### src/rtl/module_encoder_if.sv
// Upstream hit/token stream feeding the module encoder.
// The source owns valid/eor/data; the encoder owns ready.
interface module_encoder_if;
    logic        in_valid;
    logic        in_ready;
    logic        in_eor;
    logic [23:0] in_data;

    modport master (output in_valid, output in_eor, output in_data, input in_ready);
    modport slave  (input in_valid, input in_eor, input in_data, output in_ready);
endinterface

### src/rtl/module_encoder.sv
// Module readout emulator: serialises TBM header, ROC headers with pixel hits,
// TBM trailer and idle fill onto a 4-bit nibble stream advanced by ena.
module module_encoder #(
    parameter int unsigned GAP = 4
) (
    input  logic              clk80,
    input  logic              reset_n,
    input  logic              ena,
    input  logic              start,
    input  logic [15:0]       tbm_hdr_data,
    input  logic [15:0]       tbm_trl_data,
    input  logic [3:0]        nroc,
    input  logic [1:0]        roc_stat,
    module_encoder_if.slave   up,
    output logic [3:0]        dout,
    output logic              busy,
    output logic              frame_start,
    output logic              underrun
);

    typedef enum logic [2:0] {StIdle, StArm, StTh, StRh, StPx, StWait, StTt, StGap} state_e;

    state_e      state_q, state_d;
    logic [2:0]  cnt_q, cnt_d;
    logic [3:0]  gap_q, gap_d;
    logic [3:0]  roc_q, roc_d;
    logic [15:0] hdr_q, hdr_d, trl_q, trl_d;
    logic [1:0]  stat_q, stat_d;
    logic [23:0] data_q, data_d;
    logic        eor_q, eor_d, have_q, have_d;
    logic [3:0]  dout_q, dout_d, nib_next;
    logic        busy_q, busy_d, ready_q, ready_d, fs_q, fs_d, underrun_q, underrun_d;
    logic        xfer, have, w_eor, take;
    logic [23:0] w_data;

    // A word may arrive on any clk80 edge but is only consumed at the next ena decision point.
    assign xfer   = ready_q & up.in_valid;
    assign have   = have_q | xfer;
    assign w_eor  = have_q ? eor_q : up.in_eor;
    assign w_data = have_q ? data_q : up.in_data;
    assign take   = ena & (((state_q == StRh) & (cnt_q == 3'd2)) |
                           ((state_q == StPx) & (cnt_q == 3'd5)) | (state_q == StWait));

    function automatic logic [3:0] nib_at(logic [27:0] v, logic [2:0] i);
        return v[5'd27 - {i, 2'b00} -: 4];
    endfunction

    always_comb begin
        state_d    = state_q;
        cnt_d      = cnt_q;
        gap_d      = gap_q;
        roc_d      = roc_q;
        hdr_d      = hdr_q;
        trl_d      = trl_q;
        stat_d     = stat_q;
        data_d     = data_q;
        eor_d      = eor_q;
        have_d     = have_q;
        busy_d     = busy_q;
        ready_d    = 1'b0;
        fs_d       = 1'b0;
        underrun_d = underrun_q;
        if (xfer) begin
            have_d = 1'b1;
            eor_d  = up.in_eor;
            data_d = up.in_data;
        end
        unique case (state_q)
            StIdle: if (start) begin
                hdr_d      = tbm_hdr_data;
                trl_d      = tbm_trl_data;
                roc_d      = nroc;
                stat_d     = roc_stat;
                underrun_d = 1'b0;
                busy_d     = 1'b1;
                state_d    = StArm;
            end
            StArm: if (ena) begin
                state_d = StTh;
                cnt_d   = 3'd0;
                fs_d    = 1'b1;
            end
            StTh: if (ena) begin
                if (cnt_q == 3'd6) begin
                    state_d = (roc_q != 4'd0) ? StRh : StTt;
                    cnt_d   = 3'd0;
                end else begin
                    cnt_d = cnt_q + 3'd1;
                end
            end
            StRh: if (ena && cnt_q != 3'd2) begin
                cnt_d   = cnt_q + 3'd1;
                ready_d = (cnt_q == 3'd1);
            end
            StPx: if (ena && cnt_q != 3'd5) begin
                cnt_d   = cnt_q + 3'd1;
                ready_d = (cnt_q == 3'd4);
            end
            StWait: ;
            StTt: if (ena) begin
                if (cnt_q == 3'd6) begin
                    cnt_d = 3'd0;
                    if (GAP == 0) begin
                        state_d = StIdle;
                        busy_d  = 1'b0;
                    end else begin
                        state_d = StGap;
                        gap_d   = 4'd1;
                    end
                end else begin
                    cnt_d = cnt_q + 3'd1;
                end
            end
            StGap: if (ena) begin
                if (gap_q == 4'(GAP)) begin
                    state_d = StIdle;
                    busy_d  = 1'b0;
                end else begin
                    gap_d = gap_q + 4'd1;
                end
            end
            default: state_d = StIdle;
        endcase
        if (take) begin
            cnt_d = 3'd0;
            if (have) begin
                have_d = 1'b0;
                if (!w_eor) begin
                    state_d = StPx;
                    data_d  = w_data;
                end else begin
                    roc_d   = roc_q - 4'd1;
                    state_d = (roc_q != 4'd1) ? StRh : StTt;
                end
            end else begin
                state_d    = StWait;
                underrun_d = 1'b1;
                ready_d    = 1'b1;
            end
        end
    end

    // The nibble driven on an ena edge is the one selected by the next state/counter.
    always_comb begin
        nib_next = 4'hF;
        unique case (state_d)
            StTh:    nib_next = nib_at({12'h7FC, hdr_q}, cnt_d);
            StRh:    nib_next = nib_at({8'h7F, 2'b10, stat_q, 16'h0000}, cnt_d);
            StPx:    nib_next = nib_at({data_d, 4'h0}, cnt_d);
            StTt:    nib_next = nib_at({12'h7FE, trl_q}, cnt_d);
            default: nib_next = 4'hF;
        endcase
        dout_d = ena ? nib_next : dout_q;
    end

    always_ff @(posedge clk80 or negedge reset_n) begin
        if (!reset_n) begin
            state_q    <= StIdle;
            cnt_q      <= 3'd0;
            gap_q      <= 4'd0;
            roc_q      <= 4'd0;
            hdr_q      <= 16'h0000;
            trl_q      <= 16'h0000;
            stat_q     <= 2'b00;
            data_q     <= 24'h000000;
            eor_q      <= 1'b0;
            have_q     <= 1'b0;
            dout_q     <= 4'hF;
            busy_q     <= 1'b0;
            ready_q    <= 1'b0;
            fs_q       <= 1'b0;
            underrun_q <= 1'b0;
        end else begin
            state_q    <= state_d;
            cnt_q      <= cnt_d;
            gap_q      <= gap_d;
            roc_q      <= roc_d;
            hdr_q      <= hdr_d;
            trl_q      <= trl_d;
            stat_q     <= stat_d;
            data_q     <= data_d;
            eor_q      <= eor_d;
            have_q     <= have_d;
            dout_q     <= dout_d;
            busy_q     <= busy_d;
            ready_q    <= ready_d;
            fs_q       <= fs_d;
            underrun_q <= underrun_d;
        end
    end

    assign dout        = dout_q;
    assign busy        = busy_q;
    assign up.in_ready = ready_q;
    assign frame_start = fs_q;
    assign underrun    = underrun_q;

endmodule

### src/flat_wrapper.sv
// flat-port wrapper written by rule: the top's interface ports become plain ports
module module_encoder_flat 
#(
    parameter int unsigned GAP = 4
)
  (clk80, reset_n, ena, start, tbm_hdr_data, tbm_trl_data, nroc, roc_stat, dout, busy, frame_start, underrun, up_in_valid, up_in_eor, up_in_data, up_in_ready);
  module_encoder_if up_i ();
  input  logic clk80;
  input  logic reset_n;
  input  logic ena;
  input  logic start;
  input  logic [15:0] tbm_hdr_data;
  input  logic [15:0] tbm_trl_data;
  input  logic [3:0] nroc;
  input  logic [1:0] roc_stat;
  output logic [3:0] dout;
  output logic busy;
  output logic frame_start;
  output logic underrun;
  input wire logic [$bits(up_i.in_valid)-1:0] up_in_valid;
  input wire logic [$bits(up_i.in_eor)-1:0] up_in_eor;
  input wire logic [$bits(up_i.in_data)-1:0] up_in_data;
  output wire logic [$bits(up_i.in_ready)-1:0] up_in_ready;
  assign up_i.in_valid = up_in_valid;
  assign up_i.in_eor = up_in_eor;
  assign up_i.in_data = up_in_data;
  assign up_in_ready = up_i.in_ready;
  module_encoder #(.GAP(GAP)) u_core (.clk80(clk80), .reset_n(reset_n), .ena(ena), .start(start), .tbm_hdr_data(tbm_hdr_data), .tbm_trl_data(tbm_trl_data), .nroc(nroc), .roc_stat(roc_stat), .up(up_i), .dout(dout), .busy(busy), .frame_start(frame_start), .underrun(underrun));
endmodule
### config.mk
export PLATFORM = ihp-sg13g2
export DESIGN_NAME = module_encoder_flat
export DESIGN_NICKNAME = d
export VERILOG_FILES = /design/src/rtl/module_encoder_if.sv /design/src/rtl/module_encoder.sv /design/src/flat_wrapper.sv
export SDC_FILE = /design/constraint.sdc
export NUM_CORES = 1
export LEC_CHECK = 0
export BUFFER_PORTS_ARGS = -buffer_cell sg13g2_buf_2
export CAP_MARGIN = 20
export CORE_MARGIN = 24
export CORE_UTILIZATION = 50
export CTS_CLUSTER_DIAMETER = 40
export DETAILED_ROUTE_END_ITERATION = 8
export PLACE_DENSITY_LB_ADDON = 0.05
export SLEW_MARGIN = 20
export SYNTH_ARGS = -nofsm -noshare
export SYNTH_HDL_FRONTEND = slang
export SYNTH_SLANG_ARGS = --single-unit
### constraint.sdc
create_clock -name clk80 -period 3.2 [get_ports clk80]
set_clock_uncertainty 0.1 [all_clocks]
set_input_delay 0.32 -clock clk80 [delete_from_list [all_inputs] [get_ports clk80]]
set_output_delay 0.32 -clock clk80 [all_outputs]
set_load 0.005 [all_outputs]
Word-level counts from Yosys, hierarchy flattened:

Index checks and enable logic that the tools add are counted.

* input bits: 68
* register bits after elaboration: 82
* bits in writable memories: 0
* logic and storage cells: 122
* memory bits (read-only): 0
* memories: 0
* output and inout bits: 8
* bits in latches: 0

* eq/ne operators: 26
* divide/modulo/power cells: 0
* reductions and logical operators: 10
* shift-type cells: 4
* $add $sub $neg: 4
* mux-type cells: 56
* multiply operators: 0
* order comparisons: 0
* bitwise logic cells: 7

Operators with widths (count)
* variable part select 31 x 6 -> 4 bit: 4
* 2-to-1 mux 24 bit: 5
* 2-to-1 mux 3 bit: 19
* 2-to-1 mux 4 bit: 9
* == test 3 bit (second input constant): 9
* 2-to-1 mux 1 bit: 17
* one-hot mux 4 bit (4 select lines): 1
* == test 3 x 2 -> 1 bit (second input constant): 5
* one-hot mux 3 bit (5 select lines): 1
* one-hot mux 3 bit (4 select lines): 1
* inequality test 2 bit (second input constant): 4
* one-hot mux 4 bit (2 select lines): 1
* == test 3 x 1 -> 1 bit (second input constant): 2
* AND reduction 5 bit: 1
* subtractor 5 bit (first input constant): 1
* adder 4 x 1 -> 4 bit (second input constant): 1
* AND 1 bit: 4
* == test 4 x 3 -> 1 bit (second input constant): 1
* inequality test 2 x 1 -> 1 bit (second input constant): 2
* inequality test 4 x 1 -> 1 bit (second input constant): 1
* one-hot mux 1 bit (2 select lines): 2
* AND reduction 4 bit: 1
* nonzero test 2 bit: 2
* nonzero test 4 bit: 1
* other kinds (9): 12

Logic depth before layout (Yosys ltp):

Gate-level depths: netlist (run 1).

* depth after elaboration: 9
* depth in mapped cells: 15

Worst setup path before layout (run 1):

Ideal clock, no wire load.

* path type: reg-to-reg
* start: register u_core.cnt_q[1]
* end: register u_core.dout_q[2] (netlist: u_core.dout[2])
* period minus slack after synthesis: 1.906 ns
* data arrival time: 1.678 ns
* slack: 1.294 ns
* cell stages (with the launch flop): 15
* cell sequence: dfrbpq_1 > buf_16 > nor2b_2 > buf_8 > and4_2 > o21ai_1 > buf_4 > mux2_1 > buf_2 > buf_4 > mux2_2 > mux2_1 > o21ai_1 > a221oi_1 > nand3b_1

* word-level cells in the longest chain between the ends: 9
* elaborated cells on any way between the ends: 37
* classes of those cells: add/sub: 2; eq/ne: 9; shift: 4; mux: 15; bitwise: 5; reduce/logical: 2

Ends and longest elaborated chain
* start: declaration: line module_encoder.sv:24 `logic [2:0] cnt_q, cnt_d;`
* start signal: assignment: line module_encoder.sv:175 `cnt_q <= cnt_d;`
* parallel branches: the longest is 8 deep, another holds subtractor 5 bit
* one-hot mux 4 bit (4 select lines) *: line module_encoder.sv:146 `unique case (state_d)`
* end signal: assignment: line module_encoder.sv:184 `dout_q <= dout_d;`
* end: declaration: line module_encoder.sv:31 `logic [3:0] dout_q, dout_d, nib_next;`

Mark *: on every way between the ends.
A chain may end at the register's enable or synchronous reset.

Final worst setup path (run 1):

* start: register u_core.state_q[1]
* end: register u_core.dout_q[2] (netlist: u_core.dout[2])

* elaborated cells on any way between the ends: 37
* classes of those cells: add/sub: 1; eq/ne: 11; shift: 4; mux: 14; bitwise: 5; reduce/logical: 2

RTL lines
* start: declaration: line module_encoder.sv:23 `state_e state_q, state_d;`
* start signal: assignment: line module_encoder.sv:158 `state_q <= StIdle;`
* start signal: assignment: line module_encoder.sv:174 `state_q <= state_d;`
* == test 3 x 2 -> 1 bit or == test 3 bit (tied branches): line module_encoder.sv:41, module_encoder.sv:42
* AND 1 bit (on tied branches): line module_encoder.sv:41, module_encoder.sv:42
* OR 1 bit: line module_encoder.sv:41 `assign take = ena & (((state_q == StRh) & (cnt_q == 3'd2)) |`
* OR 1 bit *: line module_encoder.sv:42 `((state_q == StPx) & (cnt_q == 3'd5)) | (state_q == StWait));`
* AND 1 bit *: line module_encoder.sv:41
* 2-to-1 mux 24 bit *: line module_encoder.sv:124 `if (take) begin`
* named net u_core.data_d[14]: line module_encoder.sv:29 `logic [23:0] data_q, data_d;`
* variable part select 31 x 6 -> 4 bit *: line module_encoder.sv:45 `return v[5'd27 - {i, 2'b00} -: 4];`
* one-hot mux 4 bit (4 select lines) *: line module_encoder.sv:146

Mark *: on every way through the listed nets, which the timed path passes. The rest lies on a longest branch.

==> results of run 1 <==
[Yosys cell counts, types with 2 or more instances]
library cell / n
dfrbpq_1: 82
o21ai_1: 53
mux2_1: 49
nand2_1: 46
inv_1: 33
nor2_1: 29
a21oi_1: 23
nand3_1: 21
and2_1: 20
a221oi_1: 19
a22oi_1: 16
nand2b_1: 13
buf_1: 11
buf_8: 10
buf_4: 9
nand4_1: 9
a21o_1: 8
nand3b_1: 8
nor3_1: 8
buf_2: 6
inv_2: 6
nor2b_1: 5
a21oi_2: 4
and3_1: 4
nor4_1: 4
or3_1: 4
or2_2: 3
and4_2: 2
mux2_2: 2
nor2b_2: 2
or2_1: 2
[cells by family (layout without fill, tap and decap cells)]
group,Yosys count,in the layout,synth area share
flops,82,82,0.4622
compound gates,123,123,0.1494
simple gates,184,184,0.1912
mux,51,51,0.1069
buf+inv,76,186,0.08852
xor+xnor,1,1,0.001670
[flip-flops by register name, indices dropped and copies added (netlist names), 2 cells and up]
register / count
u_core.dout: 4
u_core.data_q: 24
u_core.stat_q: 2
u_core.roc_q: 4
u_core.trl_q: 16
u_core.cnt_q: 3
u_core.state_q: 3
u_core.gap_q: 4
u_core.hdr_q: 16
[power by group through the flow]
stage | Sequential [W] | Combinational [W] | Clock, W
after floorplan | 0.00214 | 0.00149 | 0
after global placement | 0.00222 | 0.00167 | 0
after detailed placement | 0.00222 | 0.00170 | 0
after CTS | 0.00221 | 0.00171 | 0.000698
after global routing | 0.00225 | 0.00191 | 0.000737
final | 0.00221 | 0.00171 | 0.000685
[final cells by class]
class	count	area, µm²
Clock buffer	17	391.9
Multi-Input combinational cell	359	3905
Inverter	39	223.2
Sequential cell	82	4017
Clock inverter	14	76.20
Fill cell	956	7308
Timing Repair Buffer	116	981.6
[final timing paths]
path | startpoint | endpoint
max | u_core.state_q[1] | u_core.dout[2]
min | tbm_trl_data[12] | u_core.trl_q[12]
max reg2reg | u_core.state_q[1] | u_core.dout[2]
min reg2reg | u_core.busy | u_core.busy
max in group asynchronous | reset_n | u_core.data_q[22]
min in group asynchronous | reset_n | u_core.hdr_q[13]
[per-layer routing]
metal,GRT usage,share of wire
Metal2,0.1865,0.50
Metal3,0.1281,0.47
Metal4,0.0004257,0.032
Metal5,0,0.0028
[per-stage QoR]
stage	instances	setup slack, ps	cell area (µm²)	hold WS, ps
floorplan	517	1294	8691	178.4
global placement	596	841.7	9126	188.6
detailed placement	596	793.6	9126	186.2
CTS	627	778.7	9595	24.31
global route	627	550.6	9595	11.57
finish	627	783.9	9595	42.18
[worst min-delay path, stage by stage]
cell and delay [ps]:
buf_2 60, nand2_1 30, o21ai_1 40
==> metrics.log, run 1 <==
INFO  metric run_status = finished, violations left
INFO  metric failing_checks = fanout limit
INFO  metric die-area = about 0.032 mm²
INFO  metric critical_path_buf_inv_count = 3
INFO  metric p_seq_frac = 0.479
INFO  metric postSynth.topFlopCell = dfrbpq_1
INFO  metric route.vias.total = roughly 4.0k
INFO  metric via_count_of_the_first_global_routing_pass = ~4.2k
INFO  metric antenna-diode-count = 0
INFO  metric crit_path_start_kind = register
INFO  metric postLayoutCoreUtil = 0.5676
INFO  metric power.internal = ~0.0032 W
INFO  metric post-layout-total-power = approximately 0.0046 W
INFO  metric global_route.usage.total = 0.07715
INFO  metric total_net_switching_power = ~0.0014 W
INFO  metric die_width = 179.8 µm
INFO  metric drt-vias-per-instance = roughly 6.4
INFO  metric switching_share = 0.3120
INFO  metric layout.cells.most_common = dfrbpq_1
INFO  metric finalWeightedCongestion = 0.4875
INFO  metric hold_viol_final = 0
INFO  metric cts_tree = built
INFO  metric seq_area_frac_synth = 0.4622
INFO  metric grt_overflow_total = 0
INFO  metric power_frac_clock = 0.149
INFO  metric design.portCount = 76
INFO  metric cellPowerDensity = between 400 and 500 mW/mm²
INFO  metric tritoncts_num_sinks = a little over 80
INFO  metric net_count_of_the_mapped_netlist = about 590
INFO  metric critical_path.endpoint_type = register
INFO  metric required = 3320 ps
INFO  metric worstSetupPathType = reg2reg
INFO  metric drt-pass1-iter-count = 4
INFO  metric remaining_drc_errors = 0
INFO  metric setup_repair_after_global_routing_missed_its_margin = no
INFO  metric total_leakage_power = slightly above 500 nW
INFO  metric cts_buffers = 17
INFO  metric finalWirelength = approximately 18,000 µm
INFO  metric floorplan.die.height = 179.8 µm
INFO  metric row_count = 34
INFO  metric tightest_slew = 735.3 ps
INFO  metric post-dp-hpwl = 14,390 µm
INFO  metric final.min_clock_period = 2416 ps
INFO  metric min_path_cells = 3
INFO  metric grt_first_pass_wirelength = between 20,000 and 30,000 µm
INFO  metric number_of_unique_standard_cell_types_used_by_synthesis = 37
INFO  metric yosysWarnings = 1
INFO  metric critPathTopFamily = simple AND/OR/NAND/NOR gates
INFO  metric clk_path_buf_depth = 2
INFO  metric critical-path-top-cell-by-count = buf_1
INFO  metric netlist.top_cell.by_area = dfrbpq_1
INFO  metric core_region_area = about 0.017 mm²
INFO  metric avgRoutedWirePerCell = 28.59 µm
INFO  metric critPathMaxStageDelay = 260 ps
INFO  metric fmax = between 0.4 and 0.5 GHz
INFO  metric worst_ir_drop_on_vdd = ~6.8 mV
INFO  metric drv_fanout = 1
INFO  metric hold_buffers = 0
INFO  metric data_arrival_time_of_the_critical_path = 2530 ps
INFO  metric avgSynthCellArea = ~17 µm²
INFO  metric share_comb_of_total_power = 0.372
INFO  metric port-buffer-count = 75
INFO  metric final_cell_mix = 82 x dfrbpq_1, 77 x buf_2, 53 x o21ai_1
INFO  metric antenna_found_initial = 0
INFO  metric cp_slowest_cell = buf_1
INFO  metric num_tap_cells = 0
INFO  metric route.layer.metal2.wl = a little under 9000 µm
INFO  metric slew_headroom = 0.7067
INFO  metric fin_setup_tns = 0 ps
INFO  metric crit_chain = buf_1 > nor2b_2 > and4_2 > o21ai_1 > nand2_1 > buf_1 > buf_1 > mux2_1 > nand2b_1 > a22oi_1 > o21ai_1 > nand3b_1
INFO  metric critical_path_peak_fanout = 8
INFO  metric period_share = 0.7550
INFO  metric nNetsFinal = ~700
INFO  metric detailroute.wirelength.metal4 = about 580 µm
INFO  metric post_route_cells_drive_above_1_share = 0.1850
INFO  metric cts-htree-levels = 4
INFO  metric number_of_synthesized_register_bits = between 80 and 90
INFO  metric synthesized_instance_count = about 520
INFO  metric metal3RoutedLength = 8397 µm
INFO  metric synthesis.area = around 0.0087 mm²
INFO  metric grt_start_max_net_pins = 17
INFO  metric hp-class = in2reg
INFO  metric post_cts_repair_setup_buffers = 0
INFO  metric setup.reg_to_reg.worst_slack = 780 ps
INFO  metric drt_first_iter_violations = roughly 220
INFO  metric reg2regPathDepth = 12
INFO  metric syn_to_final_growth = 10.40%
INFO  metric setup_viol_count_final = 0
INFO  metric cts_resized = 0
INFO  metric drv.max_cap_violation_count = 0
INFO  metric timing_max_transition_violations_final = 0
INFO  metric starting_density = 0.5142
INFO  metric cell_types_occupying_the_most_area_after_synthesis = dfrbpq_1 46%, mux2_1 10%, o21ai_1 5.5%
INFO  metric clock_tree.root_cell = buf_4
INFO  metric synthDominantCellAreaShare = 0.4622
INFO  metric route.antenna.remaining_nets = 0
INFO  metric worst_skew_late_latency = 340 ps
INFO  metric critical_path_cell_count = 12
INFO  metric clock_slew_at_the_register_clock_pins_of_the_worst_setup_and_hold_paths = roughly 40 ps
Power figures use the tool's default switching activity.
==> run 2: changes to the inputs <==
==> constraint.sdc (replaced) <==
create_clock -name clk80 -period 2.3 [get_ports clk80]
set_clock_uncertainty 0.1 [all_clocks]
set_input_delay 0.23 -clock clk80 [delete_from_list [all_inputs] [get_ports clk80]]
set_output_delay 0.23 -clock clk80 [all_outputs]
set_load 0.005 [all_outputs]
==> metrics.log, run 2 (synthesis gave the netlist of run 1 again) <==
INFO  metric run_status = finished, violations left
INFO  metric failing_checks = fanout limit
INFO  metric drt-vias-per-instance = 6.214 (-3.1%)
INFO  metric worst_ir_drop_on_vdd = 11.67 mV (+71%)
INFO  metric crit_path_start_kind = register
INFO  metric remaining_drc_errors = 0 (unchanged)
INFO  metric timing_max_transition_violations_final = 0 (unchanged)
INFO  metric hp-class = in2reg
INFO  metric final.min_clock_period = 2107 ps (-309.4 ps)
INFO  metric crit_chain = nor2b_2 > and4_2 > o21ai_1 > mux2_2 > buf_2 > a21oi_2 > a21oi_1 > a221oi_1 > or3_1 > nand3_1
INFO  metric finalWirelength = 19,410 µm (+8.3%)
INFO  metric syn_to_final_growth = 22.40%
INFO  metric floorplan.die.height = 179.8 µm (unchanged)
INFO  metric drt_first_iter_violations = 253 (+16%)
INFO  metric route.antenna.remaining_nets = 0 (unchanged)
INFO  metric required = 2410 ps (-910 ps)
INFO  metric cts-htree-levels = 4 (unchanged)
INFO  metric post-dp-hpwl = 14,700 µm (+2.2%)
INFO  metric drt-pass1-iter-count = 5 (+1)
INFO  metric starting_density = 0.5142 (unchanged)
INFO  metric worst_skew_late_latency = 340 ps (about the same)
INFO  metric critical_path.endpoint_type = register
INFO  metric cp_slowest_cell = mux2_2
INFO  metric cellPowerDensity = 611.3 mW/mm² (+27%)
INFO  metric row_count = 34 (unchanged)
INFO  metric cts_tree = built
INFO  metric clock_tree.root_cell = buf_4
INFO  metric global_route.usage.total = 0.08320 (+0.006054)
INFO  metric slew_headroom = 0.8471 (+0.1404)
INFO  metric via_count_of_the_first_global_routing_pass = 4,544 (+8.2%)
INFO  metric drv_fanout = 1 (unchanged)
INFO  metric clock_slew_at_the_register_clock_pins_of_the_worst_setup_and_hold_paths = 30 ps (about the same)
INFO  metric avgRoutedWirePerCell = 28.01 µm (-2.0%)
INFO  metric final_cell_mix = 82 x dfrbpq_1, 81 x buf_2, 59 x dlygate4sd3_1
INFO  metric grt_start_max_net_pins = 17 (unchanged)
INFO  metric critical_path_peak_fanout = 8 (unchanged)
INFO  metric finalWeightedCongestion = 0.4965 (+1.8%)
INFO  metric route.vias.total = 4,306 (+7.1%)
INFO  metric worstSetupPathType = reg2reg
INFO  metric die-area = 0.03234 mm² (unchanged)
INFO  metric setup_viol_count_final = 0 (unchanged)
INFO  metric nNetsFinal = 749 (+9.7%)
INFO  metric place.detailed.instances = 602 (+1.0%)
INFO  metric data_arrival_time_of_the_critical_path = 2210 ps (-320 ps)
INFO  metric setup_repair_after_global_routing_missed_its_margin = no
INFO  metric hold_viol_final = 0 (unchanged)
INFO  metric regs_by_ff_count = u_core.data_q (24), u_core.hdr_q (16), u_core.trl_q (16)
INFO  metric tightest_slew = 383.4 ps (-351.9 ps)
INFO  metric tritoncts_num_sinks = 82 (unchanged)
INFO  metric top_register_by_number_of_flip_flops = u_core.data_q
INFO  metric grt_overflow_total = 0 (unchanged)
INFO  metric grt_first_pass_wirelength = 30,100 µm (+8.4%)
INFO  metric design.portCount = 76 (unchanged)
INFO  metric post_route_cells_drive_above_1_share = 0.1789 (-0.006076)
INFO  metric layout.cells.most_common = dfrbpq_1
INFO  metric core_region_area = 0.01690 mm² (unchanged)
INFO  metric antenna_found_initial = 0 (unchanged)
INFO  metric total_leakage_power = 461.9 nW (-8.5%)
INFO  metric period_share = 0.9160 (+0.1609)
INFO  metric fmax = 0.4747 GHz (+15%)
INFO  metric critPathMaxStageDelay = 260 ps (about the same)
INFO  metric clk_path_buf_depth = 2 (unchanged)
INFO  metric fin_setup_tns = 0 ps (unchanged)
INFO  metric layout.cells.non_filler = 693 (+11%)
INFO  metric port-buffer-count = 75 (unchanged)
INFO  metric antenna-diode-count = 0 (unchanged)
INFO  metric num_tap_cells = 0 (unchanged)
INFO  metric die_width = 179.8 µm (unchanged)
INFO  metric cts_buffers = 17 (unchanged)
INFO  metric drv.max_cap_violation_count = 0 (unchanged)
INFO  metric largest_reg_flops = 24 (unchanged)
[run 2: changes by cell type in the layout (fill, tap and decap cells not counted)]
cell and delta:
a21oi_2 +1, a21oi_1 -1, dlygate4sd3_1 +59, buf_1 +1, mux2_1 -1, buf_2 +4
mux2_2 +1, buf_4 +2
[run 2: area by class of cell]
type,count,area [µm²]
Multi-Input combinational cell,359,3912
Timing Repair Buffer,182,2018
Clock inverter,14,76.20
Clock buffer,17,391.9
Fill cell,877,6265
Inverter,39,223.2
Sequential cell,82,4017
[run 2: what timing repair did]
action / 4_1_cts / 5_1_grt
endpoints found under the setup margin: 0 / 4
endpoints found under the hold margin: 44 / 16
hold buffers: 45 / 14
gates resized for setup: 0 / 2
setup buffers: 0 / 1
[run 2: final timing paths]
| kind | startpoint | to | slack [ps] | cells past startpoint |
|---|---|---|---|---|
| worst min-delay path | up_in_data[14] | u_core.data_q[14] | 20 | 2 |
| max in group asynchronous | reset_n | u_core.trl_q[14] | 1140 | 5 |
| worst min register to register | u_core.busy | u_core.busy | 200 | 2 |
| worst max register to register | u_core.cnt_q[1] | u_core.dout[3] | 190 | 10 |
| min in group asynchronous | reset_n | u_core.data_q[4] | 410 | 2 |
| worst max-delay path | u_core.cnt_q[1] | u_core.dout[3] | 190 | 10 |
[run 2: metal layers]
metal / share of wire / global-route usage / wire length (µm) / up-vias
Metal5: 0.0020 / 0 / 39 / -
Metal4: 0.034 / 0.003122 / 656 / 9
Metal3: 0.45 / 0.1359 / 8695 / 116
Metal2: 0.52 / 0.2014 / 10020 / 1959
Metal1: - / - / - / 2222
[run 2: report_power, final]
part	switching (W)	total, W	internal [W]
registers	0.000254	0.00308	0.00283
clock network	0.000403	0.000946	0.000543
logic	0.00136	0.00248	0.00111
total	0.00202	0.00650	0.00448
[run 2: stage by stage]
| stage | area (µm²) | hold slack (ps) | utilization | power, W | setup slack (ps) |
|---|---|---|---|---|---|
| 5_1_grt | 10640 | 3.498 | 0.6293 | 0.006920 | 3.163 |
| 6_report | 10640 | 15.81 | 0.6293 | 0.006503 | 193.3 |
| 4_1_cts | 10390 | 1.052 | 0.6145 | 0.006495 | 137.1 |
| 2_1_floorplan | 8691 | 178.4 | - | 0.005052 | 394.4 |
| 3_3_place_gp | 9184 | 184.6 | 0.5434 | 0.005457 | 177.2 |
| 3_5_place_dp | 9184 | 187.4 | 0.5434 | 0.005486 | 101.1 |
[run 2: critical path: cells and delay by family, from the launching register on]
kind | cells | cell delay, ps
simple gates | 4 | 660
compound gates | 4 | 540
mux | 1 | 260
flops | 1 | 250
buf+inv | 1 | 160
==> run 3: changes to the inputs <==
--- a/config.mk
+++ b/config.mk
@@ -5,7 +5,8 @@
 export SDC_FILE = /design/constraint.sdc
 export NUM_CORES = 1
 export LEC_CHECK = 0
-export BUFFER_PORTS_ARGS = -buffer_cell sg13g2_buf_2
+export ABC_AREA = 1
+export BUFFER_PORTS_ARGS = -buffer_cell sg13g2_buf_1
 export CAP_MARGIN = 20
 export CORE_MARGIN = 24
 export CORE_UTILIZATION = 50
==> metrics.log, run 3 <==
INFO  metric die_width = 183.7 µm (+2.2%)
INFO  metric seq_area_frac_synth = 0.4360 (-0.02624)
INFO  metric clk_path_buf_depth = 2 (unchanged)
INFO  metric final.min_clock_period = 2038 ps (-68.91 ps)
INFO  metric critical_path_buf_inv_count = 3 (+2)
INFO  metric synthesized_instance_count = 661 (+28%)
INFO  metric failing_checks = fanout limit
INFO  metric total_leakage_power = 502.8 nW (+8.9%)
INFO  metric setup_repair_after_global_routing_missed_its_margin = no
INFO  metric post_synthesis_share_of_cell_area_spent_on_and_or_nand_and_nor_gates = 0.2535 (+0.06221)
INFO  metric yosysWarnings = 1 (unchanged)
INFO  metric cellPowerDensity = 616.6 mW/mm² (+0.88%)
INFO  metric crit_path_start_kind = register
INFO  metric num_tap_cells = 0 (unchanged)
INFO  metric drv.max_cap_violation_count = 0 (unchanged)
INFO  metric avgSynthCellArea = 13.94 µm² (-17%)
INFO  metric number_of_unique_standard_cell_types_used_by_synthesis = 31 (-16%)
INFO  metric clock_tree.root_cell = buf_4
INFO  metric grt_first_pass_wirelength = 30,020 µm (-0.24%)
INFO  metric port-buffer-count = 75 (unchanged)
INFO  metric slew_headroom = 0.8950 (+0.04795)
INFO  metric cell_types_occupying_the_most_area_after_synthesis = dfrbpq_1 44%, nand2_1 11%, o21ai_1 9.3%
INFO  metric timing_max_transition_violations_final = 0 (unchanged)
INFO  metric drt_first_iter_violations = 302 (+19%)
INFO  metric synth_xor_area_frac = 0.001575 (-0.00009481)
INFO  metric row_count = 35 (+2.9%)
INFO  metric drv_fanout = 1 (unchanged)
INFO  metric power_frac_clock = 0.139 (-0.007)
INFO  metric tightest_slew = 263.2 ps (-120.2 ps)
INFO  metric grt_start_max_net_pins = 17 (unchanged)
INFO  metric cts_buffers = 17 (unchanged)
INFO  metric number_of_synthesized_register_bits = 82 (unchanged)
INFO  metric finalWirelength = 18,810 µm (-3.1%)
INFO  metric critical_path.endpoint_type = register
INFO  metric run_status = finished, violations left
INFO  metric yosys.cell_count.top_type = nand2_1
INFO  metric netlist.top_cell.by_area = dfrbpq_1
INFO  metric synthesis.area = 0.009214 mm² (+6.0%)
INFO  metric holdWs = 13.01 ps (-2.798 ps)
INFO  metric layout.cells.most_common = nand2_1
INFO  metric floorplan.die.height = 183.7 µm (+2.2%)
INFO  metric synthDominantCellAreaShare = 0.4360 (-0.02624)
INFO  metric post-dp-hpwl = 14,870 µm (+1.1%)
INFO  metric critical_path_peak_fanout = 8 (unchanged)
INFO  metric clock_slew_at_the_register_clock_pins_of_the_worst_setup_and_hold_paths = 40 ps (about the same)
INFO  metric antenna-diode-count = 0 (unchanged)
INFO  metric cp_slowest_cell = dfrbpq_1
INFO  metric remaining_drc_errors = 0 (unchanged)
INFO  metric cts-htree-levels = 4 (unchanged)
INFO  metric critPathMaxStageDelay = 220 ps (-40 ps)
INFO  metric nNetsFinal = 885 (+18%)
INFO  metric design.portCount = 76 (unchanged)
INFO  metric grt_overflow_total = 0 (unchanged)
INFO  metric finalWeightedCongestion = 0.5093 (+2.6%)
INFO  metric hp-class = in2reg
INFO  metric required = 2420 ps (about the same)
INFO  metric route.vias.total = 4,708 (+9.3%)
INFO  metric regs_by_ff_count = u_core.data_q (24), u_core.hdr_q (16), u_core.trl_q (16)
INFO  metric num-fill-cells = 978 (+12%)
INFO  metric critPathTopFamily = simple AND/OR/NAND/NOR gates
INFO  metric worstSetupPathType = reg2reg
INFO  metric via_count_of_the_first_global_routing_pass = 4,899 (+7.8%)
INFO  metric synth_commonest_cells = 143 x nand2_1, 94 x o21ai_1, 82 x dfrbpq_1
INFO  metric starting_density = 0.5145 (about the same)
INFO  metric hold_viol_final = 0 (unchanged)
INFO  metric final_cell_mix = 143 x nand2_1, 133 x buf_1, 94 x o21ai_1
INFO  metric syn_to_final_growth = 17.59%
INFO  metric muxShareOfSynthArea = 0.06105 (-0.04585)
INFO  metric cts_tree = built
INFO  metric power.internal = 0.004436 W (-1.0%)
INFO  metric core_region_area = 0.01791 mm² (+5.9%)
INFO  metric worst_ir_drop_on_vdd = 16.12 mV (+38%)
INFO  metric post_synthesis_compound_gate_area_fraction = 0.1475 (-0.001937)
INFO  metric setup_viol_count_final = 0 (unchanged)
INFO  metric period_share = 0.8860 (-0.02996)
INFO  metric critical-path-top-cell-by-count = nand2_1
INFO  metric post_route_cells_drive_above_1_share = 0.08082 (-0.09811)
INFO  metric route.antenna.remaining_nets = 0 (unchanged)
INFO  metric p_seq_frac = 0.461 (-0.013)
INFO  metric fin_setup_tns = 0 ps (unchanged)
INFO  metric global_route.usage.total = 0.07673 (-0.006472)
INFO  metric drt-vias-per-instance = 5.679 (-8.6%)
INFO  metric total_net_switching_power = 0.002244 W (+11%)
INFO  metric largest_reg_flops = 24 (unchanged)
INFO  metric net_count_of_the_mapped_netlist = 729 (+25%)
INFO  metric drt-pass1-iter-count = 4 (-1)
INFO  metric switching_share = 0.3360 (+0.02532)
INFO  metric avgRoutedWirePerCell = 22.69 µm (-19%)
INFO  metric die-area = 0.03376 mm² (+4.4%)
INFO  metric data_arrival_time_of_the_critical_path = 2160 ps (-50 ps)
INFO  metric synth_comb_area_leader = simple AND/OR/NAND/NOR gates
INFO  metric postSynth.topFlopCell = dfrbpq_1
INFO  metric crit_chain = inv_2 > nand2_2 > nor2_2 > nand2_2 > nand2_2 > nand2_2 > nor2b_1 > a21oi_2 > buf_1 > nor2_2 > buf_2 > a21oi_2 > a21oi_1 > nand2_1 > nand2_1 > nand2_1 > nand2_1 > nand2_1
INFO  metric tritoncts_num_sinks = 82 (unchanged)
INFO  metric antenna_found_initial = 0 (unchanged)
INFO  metric fmax = 0.4907 GHz (+3.4%)
INFO  metric top_register_by_number_of_flip_flops = u_core.data_q
INFO  metric worst_skew_late_latency = 340 ps (about the same)
INFO  metric share_comb_of_total_power = 0.399 (+0.018)
-- run 3: routing by layer --
metal   wire length, µm  part of all wire  global-route usage  vias up
Metal4              499             0.027           0.0001333        0
Metal1                -                 -                   -     2520
Metal5                0                 0                   0        -
Metal2             9229              0.49              0.1811     2106
Metal3             9078              0.48              0.1309       82
-- run 3: kinds of logic (layout without fill, tap and decap cells) --
kind of cell           Yosys count  count (layout)
buffers and inverters          116             284
multiplexers                    31              31
flip-flops                      82              82
AO/OA/AOI/OAI                  145             145
XOR/XNOR                         1               1
AND/OR/NAND/NOR                286             286
-- run 3: power by group through the flow --
| stage | logic, W | clock network, W | registers [W] |
|---|---|---|---|
| detailed placement | 0.00259 | 0 | 0.00311 |
| global placement | 0.00255 | 0 | 0.00310 |
| floorplan | 0.00215 | 0 | 0.00300 |
| finish | 0.00267 | 0.000931 | 0.00308 |
| CTS | 0.00265 | 0.000957 | 0.00309 |
| global route | 0.00301 | 0.00102 | 0.00314 |
-- run 3: worst paths after layout --
path,start,endpoint,slack [ps],cells after the start
min in group asynchronous,reset_n,u_core.hdr_q[10],140,1
max in group asynchronous,reset_n,u_core.gap_q[1],1440,3
hold reg to reg,u_core.trl_q[14],u_core.trl_q[14],190,2
hold / removal,nroc[0],u_core.roc_q[0],10,3
setup reg to reg,u_core.cnt_q[0],u_core.dout[0],260,18
setup / recovery,u_core.cnt_q[0],u_core.dout[0],260,18
-- run 3: stage by stage --
step,worst slack [ps],std cells,util,instance area [µm²],power [W]
floorplan,650.9,661,-,9214,0.005149
global placement,105.3,760,0.5445,9751,0.005657
detailed placement,98.64,760,0.5445,9751,0.005697
CTS,170.7,827,0.6034,10810,0.006695
global route,34.96,829,0.6050,10830,0.007171
finish,262.2,829,0.6050,10830,0.006681
-- run 3: tightest hold or removal path, delay by kind of cell --
kind	cells	cell delay [ps]
AOI/OAI and AO/OA	2	100
buffers and inverters	1	50
-- run 3: final cells by class --
class	instances	area, µm²	share of cell area
inverters	80	477.2	0.04405
flip-flops and latches	82	4017	0.3708
clock buffers	17	391.9	0.03617
repair buffers	173	1595	0.1472
multi-input cells	463	4277	0.3947
clock inverters	14	76.20	0.007034
-- run 3: what timing repair did --
item,4_1_cts,5_1_grt
gates resized for setup,0,1
setup buffers,0,2
endpoints found under the setup margin,0,3
hold buffers,36,0
hold endpoints to repair,36,0
